## config.mk

```make
export PLATFORM = asap7
export DESIGN_NAME = alu_share_arbiter
export DESIGN_NICKNAME = d
export VERILOG_FILES = /design/src/rtl/alu_share_arbiter.sv
export SDC_FILE = /design/constraint.sdc
export NUM_CORES = 1
export LEC_CHECK = 0
export BUFFER_PORTS_ARGS = -buffer_cell BUFx2_ASAP7_75t_R
export CAP_MARGIN = 20
export CORE_MARGIN = 1
export CORE_UTILIZATION = 40
export CORNER = TC
export CTS_CLUSTER_DIAMETER = 15
export DETAILED_ROUTE_END_ITERATION = 16
export MAX_ROUTING_LAYER = M5
export PLACE_DENSITY = 0.79
export SYNTH_ARGS = -nofsm -noshare
export SYNTH_HDL_FRONTEND = slang
export SYNTH_SLANG_ARGS = --single-unit
```

## constraint.sdc

```tcl
# times in ps, capacitances in fF
create_clock -name clk -period 230 [get_ports clk]
set_clock_uncertainty 10 [all_clocks]
set_input_delay 23 -clock clk [delete_from_list [all_inputs] [get_ports clk]]
set_output_delay 23 -clock clk [all_outputs]
set_load 1 [all_outputs]
```

## src/rtl/alu_share_arbiter.sv

```systemverilog
// Two-requester round-robin front end for the shared 6-bit ALU.
// Registers the granted command, captures the ALU result one cycle later and returns it tagged.
module alu_share_arbiter (
    input  logic       clk,
    input  logic       rst_n,
    input  logic       req0_valid,
    output logic       req0_ready,
    input  logic [5:0] req0_a,
    input  logic [5:0] req0_b,
    input  logic       req0_op,
    input  logic       req1_valid,
    output logic       req1_ready,
    input  logic [5:0] req1_a,
    input  logic [5:0] req1_b,
    input  logic       req1_op,
    output logic [5:0] alu_a,
    output logic [5:0] alu_b,
    output logic       alu_op,
    input  logic [5:0] alu_r,
    input  logic       alu_cf,
    input  logic       alu_sf,
    input  logic       alu_zf,
    output logic       rsp_valid,
    input  logic       rsp_ready,
    output logic       rsp_id,
    output logic [5:0] rsp_r,
    output logic       rsp_cf,
    output logic       rsp_sf,
    output logic       rsp_zf
);

    typedef enum logic [1:0] {
        StIdle,
        StExec,
        StResp
    } state_t;

    state_t     state_q;
    state_t     state_d;
    logic       last_grant_q;
    logic       grant0;
    logic       grant1;
    logic       accept;

    logic [5:0] alu_a_q;
    logic [5:0] alu_b_q;
    logic       alu_op_q;
    logic       rsp_id_q;
    logic [5:0] rsp_r_q;
    logic       rsp_cf_q;
    logic       rsp_sf_q;
    logic       rsp_zf_q;

    // Under contention the requester that did not win last time is served.
    always_comb begin
        grant0 = req0_valid && (!req1_valid || last_grant_q);
        grant1 = req1_valid && (!req0_valid || !last_grant_q);
    end

    always_comb begin
        state_d    = state_q;
        accept     = 1'b0;
        req0_ready = 1'b0;
        req1_ready = 1'b0;
        unique case (state_q)
            StIdle: begin
                if (rst_n && (grant0 || grant1)) begin
                    accept     = 1'b1;
                    req0_ready = grant0;
                    req1_ready = grant1;
                    state_d    = StExec;
                end
            end
            StExec: begin
                state_d = StResp;
            end
            StResp: begin
                if (rsp_ready) begin
                    state_d = StIdle;
                end
            end
            default: begin
                state_d = StIdle;
            end
        endcase
    end

    always_ff @(posedge clk) begin
        if (!rst_n) begin
            state_q      <= StIdle;
            last_grant_q <= 1'b1;
            alu_a_q      <= 6'd0;
            alu_b_q      <= 6'd0;
            alu_op_q     <= 1'b0;
            rsp_id_q     <= 1'b0;
            rsp_r_q      <= 6'd0;
            rsp_cf_q     <= 1'b0;
            rsp_sf_q     <= 1'b0;
            rsp_zf_q     <= 1'b0;
        end else begin
            state_q <= state_d;
            if (accept) begin
                last_grant_q <= grant1;
                rsp_id_q     <= grant1;
                alu_a_q      <= grant1 ? req1_a : req0_a;
                alu_b_q      <= grant1 ? req1_b : req0_b;
                alu_op_q     <= grant1 ? req1_op : req0_op;
            end
            // ALU inputs have been stable for a full cycle by the end of EXEC.
            if (state_q == StExec) begin
                rsp_r_q  <= alu_r;
                rsp_cf_q <= alu_cf;
                rsp_sf_q <= alu_sf;
                rsp_zf_q <= alu_zf;
            end
        end
    end

    assign alu_a     = alu_a_q;
    assign alu_b     = alu_b_q;
    assign alu_op    = alu_op_q;
    assign rsp_valid = (state_q == StResp);
    assign rsp_id    = rsp_id_q;
    assign rsp_r     = rsp_r_q;
    assign rsp_cf    = rsp_cf_q;
    assign rsp_sf    = rsp_sf_q;
    assign rsp_zf    = rsp_zf_q;

endmodule
```

==> flow_summary.json, run 1 <==
{
  "power.internal_uw": 231.7,
  "maxCapViolations": 0,
  "grt_pass1_wl_um": 658,
  "portBuffers": 65,
  "synth.avg_cell_area_sq_um": 0.1210,
  "design_area_sq_um": 25.59,
  "cp.arrival_ps": 199,
  "p_leak_uw": 0.02290,
  "wl_m4_um": 24,
  "highest_layer": "M5",
  "r2r_slack_ps": 9,
  "fin_crit_ps": 232.5,
  "synth_area_leaders": "DFFHQNx1 43%, OA211x2 15%, AO21x1 11%",
  "setup_viol": 1,
  "final_cell_mix": "77 x BUFx2, 26 x INVx1, 26 x DFFHQNx1",
  "antenna_cells": 0,
  "clkSinkCount": 26,
  "status": "complete, but fails checks",
  "rsz0062_at_grt": "yes",
  "hold_violations": 0,
  "hold_depth": 3,
  "ys_types": 15,
  "routabilityCongestion": 0.5541,
  "power.total_uw": 320.0,
  "layout-drive-gt1-share": 0.5808,
  "synth_seq_cells": 26,
  "clockRootBuffer": "BUFx2",
  "drt_iter0_drc": 41,
  "final_common_cell": "BUFx2",
  "wl_per_cell_um": 1.451,
  "dieArea_sq_um": 74.32,
  "post-route-util": 0.5994,
  "hp-class": "primary input to flip-flop",
  "cts_buffers": 3,
  "r2r-end": "alu_a[5]",
  "dp.cells": 256,
  "core_sq_um": 42.69,
  "io_pins": 66,
  "critical_path_class": "flip-flop to output port",
  "max-vdd-ir-drop_uv": 2914,
  "p_sw_uw": 88.35,
  "m2_length_um": 150,
  "clk_pin_slew_worst_paths_ps": 44,
  "cp_max_fo": 3,
  "num_vias": 1505,
  "route.m3.wl_um": 192,
  "grt_pass1_vias": 1563,
  "n_fill_cell": 241,
  "cts_max_level": 1,
  "start_util": 0.4109,
  "synth_cells": 145,
  "grt_start_max_net_pins": 25,
  "reg2reg_from": "last_grant_q",
  "r2r_cells": 6,
  "cts_tree": "built",
  "yosysTopAreaCellShare": 0.4323,
  "syn2layout_area_growth_pct": 45.88,
  "dieWidth_um": 8.621,
  "insertion_delay_ps": 51,
  "grt_use_total": 0.08728,
  "final_cells": 277,
  "routed_wl_um": 402,
  "dieHeight_um": 8.621,
  "finalCritPeriodShare": 1.011,
  "yosysWarnings": 1,
  "syn-num-nets": 185,
  "netlist_area_sq_um": 17.54,
  "p_per_area_nw_per_um2": 12510,
  "hp-start": "alu_sf",
  "grt_overflow_total": 0,
  "critPathCaptureType": "output port",
  "max_slew_margin": 0.7744,
  "p_seq_frac": 0.495,
  "rows": 24,
  "fin_hold_ws_ps": 3.881,
  "fin_ws_ps": -2.453,
  "synth.yosys.seq_area_share": 0.4323,
  "slew_violations": 0,
  "via_per_inst": 5.433,
  "timing.fmax_mhz": 4302,
  "postRouteAntennaNets": 0,
  "worst_slew_pin_slew_ps": 72.19,
  "critPathLaunchType": "flip-flop",
  "synth_top_area_cell": "DFFHQNx1",
  "switching_share": 0.2761,
  "violations": "setup timing",
  "dr.pass1.iters": 3,
  "fin_nets": 270,
  "required_ps": 197,
  "dp.final_hpwl_um": 294.6,
  "whs_endpoint": "rsp_sf",
  "p_comb_frac": 0.313,
  "drc": 0,
  "power_frac_clock": 0.192,
  "place_area_sq_um": 23.62,
  "clk_path_buf_depth": 2
}
[stage by stage]
step                setup WS, ps  TNS, ps
floorplan                 0.8147        0
global placement           19.33        0
detailed placement         17.12        0
CTS                       -3.378   -3.378
global route              -11.03   -12.12
finish                    -2.453   -2.453
[registers in the layout, indices dropped and copies added (netlist names), 2 cells and up]
register,flops
alu_b,6
rsp_r,6
alu_a,6
state_q,2
[final cells by class]
cell class	instances	area [sq um]	share of cell area
Tap cell	48	1.400	0.05470
Inverter	27	1.196	0.04672
Multi-Input combinational cell	84	8.311	0.3248
Timing Repair Buffer	88	6.765	0.2644
Clock buffer	4	0.3353	0.01311
Sequential cell	26	7.582	0.2963
[worst max-delay path by stage]
stage	from	end	slack, ps	depth (start not counted)
after detailed placement	state_q[1]	alu_a[5]	17	5
after global routing	last_grant_q	req0_ready	-11	4
final	last_grant_q	req0_ready	-2	4
after global placement	state_q[1]	alu_a[5]	19	5
after floorplan	state_q[1]	alu_b[0]	0.8	5
after CTS	last_grant_q	req0_ready	-3	4
[power by group through the flow]
stage                     logic (uW)  registers [uW]  clock network (uW)
after CTS                       97.8             158                63.3
after global routing             105             159                66.0
after floorplan                 60.2             164                   0
after global placement          90.0             165                   0
after detailed placement        90.4             165                   0
final                            100             158                61.4
[timing repair]
item,4_1_cts,5_1_grt
gates resized for setup,3,5
endpoints found under the hold margin,10,0
pin swaps,3,4
hold buffers,11,0
endpoints found under the setup margin,3,9
setup buffers,4,2
[routing by layer]
metal	global-route usage	up-vias
M7	-	-
M6	-	0
M5	0.04276	0
M4	0.01851	48
M3	0.1342	92
M2	0.1331	721
M1	-	644
[Yosys cell counts]
library cell / count
OR3x1: 2
AND3x1: 2
DFFHQNx1: 26
INVx1: 27
OA21x2: 2
OA211x2: 23
BUFx4f: 1
NOR2x1: 2
BUFx2: 6
AND2x2: 14
AOI21x1: 1
OAI21x1: 2
AO21x1: 22
BUFx3: 1
NAND2x1: 14
[cells by family (layout without fill, tap and decap cells)]
logic type             Yosys count  count (layout)  synth area share
and+or+nand+nor                 34              34            0.1696
AOI/OAI and AO/OA               50              50            0.2943
DFF                             26              26            0.4323
buffers and inverters           35             119            0.1039
[worst max-delay path, stage by stage (launching register included)]
cell and delay, ps:
DFFHQNx1 66, BUFx3 25, OAI21x1 14, AND3x1 26
BUFx3 18
Note: power is estimated with default switching activity, not from simulation.
==> inputs of run 2 (changes only) <==
--- a/config.mk
+++ b/config.mk
@@ -7,7 +7,7 @@
 export LEC_CHECK = 0
 export BUFFER_PORTS_ARGS = -buffer_cell BUFx2_ASAP7_75t_R
 export CAP_MARGIN = 20
-export CORE_MARGIN = 1
+export CORE_MARGIN = 1.2
 export CORE_UTILIZATION = 40
 export CORNER = TC
 export CTS_CLUSTER_DIAMETER = 15
==> run 2 against run 1 <==
- the flow still finishes with violations (setup timing)
- global-route usage is 0.26 points lower
- utilization grew 5.6 points
- hold slack lost 2.1 ps
- combinational power grew 7%
- fmax decreased by 3.4%
- highest routed layer unchanged
- critical path depth unchanged
- die area grew 9.5%
- worst setup slack got worse by 8.1 ps
- cell count rose by 4.0%
- largest cell class unchanged
- non-clock buffer count rose by 13
==> flow_summary.json, run 2 (synthesized netlist as in run 1, its figures left out) <==
{
  "io_pins": 66,
  "clkSinkCount": 26,
  "fin_hold_ws_ps": 1.745,
  "syn2layout_area_growth_pct": 51.54,
  "portBuffers": 65,
  "core_sq_um": 40.58,
  "r2r_cells": 5,
  "insertion_delay_ps": 53,
  "max-vdd-ir-drop_uv": 4616,
  "clk_path_buf_depth": 2,
  "dp.final_hpwl_um": 314.7,
  "routed_wl_um": 446,
  "hp-class": "primary input to flip-flop",
  "finalSetupTns_ps": -12.16,
  "cts_buffers": 3,
  "timing.fmax_mhz": 4157,
  "route.m3.wl_um": 208,
  "clk_pin_slew_worst_paths_ps": 48,
  "hold_depth": 3,
  "drc": 0,
  "required_ps": 197,
  "hold_violations": 0,
  "final_cell_mix": "86 x BUFx2, 26 x INVx1, 26 x DFFHQNx1",
  "dieArea_sq_um": 81.38,
  "finalCritPeriodShare": 1.046,
  "r2r_slack_ps": 8,
  "grt_overflow_total": 0,
  "antenna_cells": 0,
  "cp.arrival_ps": 208,
  "via_per_inst": 5.608,
  "grt_pass1_vias": 1517,
  "start_util": 0.4323,
  "final_common_cell": "BUFx2",
  "rows": 23,
  "clockRootBuffer": "BUFx2",
  "m2_length_um": 154,
  "grt_use_total": 0.08473,
  "place_area_sq_um": 23.56,
  "dieWidth_um": 9.021,
  "dieHeight_um": 9.021,
  "p_leak_uw": 0.02424,
  "status": "complete, but fails checks",
  "wl_m4_um": 31,
  "slew_violations": 0,
  "p_per_area_nw_per_um2": 12140,
  "dr.pass1.iters": 2,
  "critPathCaptureType": "output port",
  "num_vias": 1615,
  "grt_pass1_wl_um": 657,
  "critical_path_class": "flip-flop to output port",
  "fin_crit_ps": 240.6,
  "maxCapViolations": 0,
  "setup_viol": 2,
  "wl_per_cell_um": 1.549,
  "highest_layer": "M5",
  "routabilityCongestion": 0.5546,
  "layout-drive-gt1-share": 0.6033,
  "fin_ws_ps": -10.58,
  "post-route-util": 0.6550,
  "fin_nets": 283,
  "violations": "setup timing",
  "cts_max_level": 1,
  "drt_iter0_drc": 48,
  "cp_max_fo": 3,
  "grt_start_max_net_pins": 25,
  "postRouteAntennaNets": 0,
  "design_area_sq_um": 26.58,
  "cts_tree": "built",
  "max_slew_margin": 0.7613,
  "critPathLaunchType": "flip-flop",
  "worst_slew_pin_slew_ps": 76.38,
  "rsz0062_at_grt": "yes"
}
-- run 2: cell count changes in the layout (fill, tap and decap cells not counted) --
cell	previous run	this run
BUFx6f	2	4
BUFx4f	2	0
INVx3	0	1
BUFx2	77	86
BUFx3	11	14
-- run 2: power by group --
group | leakage, uW | internal (uW) | total (uW) | switching (uW)
registers | 0.00585 | 151 | 158 | 6.94
clock network | 0.000281 | 15.5 | 57.6 | 42.1
logic | 0.0181 | 63.6 | 107 | 43.2
total | 0.0242 | 230 | 323 | 92.2
-- run 2: critical path: stages (launching register included) --
cell and delay [ps]:
DFFHQNx1 65, BUFx3 24, OA21x2 27, AND2x4 22
BUFx6f 16
-- run 2: metrics by stage --
step	setup slack [ps]	power, uW	std cells
final	-10.58	322.7	288
after global routing	-18.96	334.1	288
after CTS	-9.078	316.9	274
after detailed placement	12.11	255.3	254
after global placement	17.32	254.5	254
after floorplan	0.8147	224.3	145
-- run 2: cell type report --
cell class / count / area [sq um]
fillers: 221 / 14.00
inverters: 27 / 1.196
flip-flops and latches: 26 / 7.582
repair buffers: 101 / 7.859
multi-input cells: 84 / 8.311
well taps: 46 / 1.341
clock buffers: 3 / 0.2187
clock inverters: 1 / 0.07290
-- run 2: worst paths after layout --
path                start    endpoint
max          last_grant_q  req1_ready
min              alu_r[2]    rsp_r[2]
max reg2reg    state_q[0]    alu_b[1]
min reg2reg      alu_b[2]    alu_b[2]
-- run 2: metal layers --
metal	vias to the layer above	GRT usage
M4	52	0.01139
M7	-	-
M6	0	-
M2	784	0.1343
M3	109	0.1234
M5	0	0.05067
M1	670	-
-- run 2: repair_timing --
action | CTS | global route
hold endpoints to repair | 10 | 9
pin swaps | 3 | 0
setup endpoints to repair | 3 | 3
hold buffers | 11 | 9
gates resized for setup | 10 | 0
setup buffers | 5 | 5
==> inputs of run 3 (changes only) <==
--- a/config.mk
+++ b/config.mk
@@ -7,13 +7,15 @@
 export LEC_CHECK = 0
 export BUFFER_PORTS_ARGS = -buffer_cell BUFx2_ASAP7_75t_R
 export CAP_MARGIN = 20
+export CELL_PAD_IN_SITES_DETAIL_PLACEMENT = 1
+export CELL_PAD_IN_SITES_GLOBAL_PLACEMENT = 2
 export CORE_MARGIN = 1.2
-export CORE_UTILIZATION = 40
+export CORE_UTILIZATION = 24
 export CORNER = TC
 export CTS_CLUSTER_DIAMETER = 15
 export DETAILED_ROUTE_END_ITERATION = 16
 export MAX_ROUTING_LAYER = M5
-export PLACE_DENSITY = 0.79
+export PLACE_DENSITY = 0.81
 export SYNTH_ARGS = -nofsm -noshare
 export SYNTH_HDL_FRONTEND = slang
 export SYNTH_SLANG_ARGS = --single-unit
==> run 3 against run 2 <==
- the run still ends with setup timing unresolved
- total power up 1.0%
- non-clock buffer count up 5
- via count down 0.80%
- utilization down 27 points
- clock power up 3%
- critical path depth up 2
- cell area up 3.3%
- hold slack better by 0.068 ps
- largest power group unchanged
==> flow_summary.json, run 3 (synthesized netlist as in run 1, its figures left out) <==
{
  "status": "complete, but fails checks",
  "violations": "setup timing",
  "worst_slew_pin_slew_ps": 80.04,
  "max_slew_margin": 0.7499,
  "place_area_sq_um": 23.85,
  "hold_depth": 3,
  "m2_length_um": 212,
  "fin_nets": 288,
  "fin_ws_ps": -6.962,
  "dr.pass1.iters": 2,
  "p_seq_frac": 0.486,
  "grt_start_max_net_pins": 29,
  "critPathLaunchType": "flip-flop",
  "cts_buffers": 3,
  "power.internal_uw": 231.2,
  "cp_max_fo": 7,
  "max-vdd-ir-drop_uv": 2320,
  "wl_m4_um": 24,
  "syn2layout_area_growth_pct": 56.61,
  "grt_pass1_wl_um": 743,
  "dieArea_sq_um": 119.9,
  "portBuffers": 65,
  "dp.final_hpwl_um": 344.6,
  "final_common_cell": "BUFx2",
  "clk_path_buf_depth": 2,
  "maxCapViolations": 0,
  "power_frac_clock": 0.183,
  "post-route-util": 0.3871,
  "critPathCaptureType": "flip-flop",
  "cts_tree": "built",
  "required_ps": 274,
  "r2r_cells": 6,
  "grt_overflow_total": 0,
  "num_vias": 1602,
  "slowest_stage": "DFFHQNx1",
  "drc": 0,
  "p_sw_uw": 94.73,
  "wl_per_cell_um": 1.602,
  "route.m3.wl_um": 221,
  "clockRootBuffer": "BUFx2",
  "cp.arrival_ps": 281,
  "cp.depth": 6,
  "p_per_area_nw_per_um2": 11870,
  "design_area_sq_um": 27.47,
  "slew_violations": 0,
  "p_leak_uw": 0.02461,
  "final_cells": 309,
  "grt_use_total": 0.06163,
  "dieWidth_um": 10.95,
  "finalCritPeriodShare": 1.030,
  "postRouteAntennaNets": 0,
  "core_sq_um": 70.96,
  "cts_max_level": 1,
  "cpLargestDelayFamily": "compound AO/OA/AOI/OAI gates",
  "setup_viol": 9,
  "routabilityCongestion": 0.5254,
  "n_fill_cell": 472,
  "switching_share": 0.2906,
  "layout-drive-gt1-share": 0.6154,
  "rows": 31,
  "dp_slack_ps": 12.41,
  "p_comb_frac": 0.331,
  "worstPathCellList": "AND3x4 -> BUFx6f -> OAI21x1 -> BUFx10 -> AO21x1 -> OA211x2",
  "hp-class": "primary input to flip-flop",
  "hold_violations": 0,
  "start_util": 0.2472,
  "antenna_cells": 0,
  "timing.fmax_mhz": 4220,
  "slowest_delay_ps": 69,
  "clk_pin_slew_worst_paths_ps": 50,
  "critical_path_class": "flip-flop to flip-flop",
  "clkSinkCount": 26,
  "dp.cells": 268,
  "insertion_delay_ps": 54,
  "grt_pass1_vias": 1657,
  "final_cell_mix": "94 x BUFx2, 26 x DFFHQNx1, 25 x INVx1",
  "rsz0062_at_grt": "yes",
  "crit_buf_inv": 2,
  "routed_wl_um": 495,
  "dieHeight_um": 10.95,
  "fin_crit_ps": 237.0,
  "io_pins": 66,
  "via_per_inst": 5.184,
  "drt_iter0_drc": 26
}
[run 3: cell count changes in the layout (fill, tap and decap cells not counted), sizes merged]
| cell | before | now |
|---|---|---|
| BUF | 104 | 109 |
[run 3: routing by layer]
metal | global-route usage | vias to the layer above | share of wire
M5 | 0.02638 | 0 | 0.075
M4 | 0.01290 | 42 | 0.048
M1 | - | 680 | -
M6 | - | 0 | 0
M3 | 0.08619 | 80 | 0.45
M2 | 0.1072 | 800 | 0.43
M7 | - | - | 0
[run 3: worst register-to-register path: stages, from the launching register on]
cell and delay (ps):
DFFHQNx1 69, AND3x4 34, BUFx6f 17, OAI21x1 21, BUFx10 34, AO21x1 23, OA211x2 30
[run 3: area by class of cell]
type / count / area, sq um / area share
inverters: 27 / 1.210 / 0.04406
clock buffers: 3 / 0.2187 / 0.007962
multi-input cells: 84 / 8.311 / 0.3025
repair buffers: 106 / 8.267 / 0.3010
well taps: 62 / 1.808 / 0.06582
flip-flops and latches: 26 / 7.582 / 0.2760
clock inverters: 1 / 0.07290 / 0.002654
[run 3: stage by stage]
step	setup TNS (ps)	total power [uW]	hold WS, ps
finish	-24.37	325.9	1.812
global route	-130.9	337.6	-0.04075
CTS	-5.646	317.5	0.5281
detailed placement	0	255.2	43.57
global placement	0	254.4	43.46
floorplan	0	224.3	17.77
[run 3: path summary, 6_finish.rpt]
check             startpoint        to  slack (ps)
setup / recovery  state_q[0]  alu_b[3]          -7
hold / removal     req0_b[1]  alu_b[1]           2
setup reg to reg  state_q[0]  alu_b[3]          -7
hold reg to reg     alu_a[1]  alu_a[1]          72
[run 3: power by group through the flow]
stage               Combinational, uW  Clock, uW  Sequential (uW)
floorplan                        60.2          0              164
global placement                 89.6          0              165
detailed placement               90.4          0              165
CTS                              98.7       60.3              158
global route                      115       63.7              159
finish                            108       59.5              158
[run 3: repair_timing]
item | CTS | global route
pin swaps | 6 | 7
setup endpoints to repair | 3 | 17
setup buffers | 6 | 1
hold buffers | 11 | 17
gates resized for setup | 5 | 10
gates cloned | 0 | 3
endpoints found under the hold margin | 10 | 10
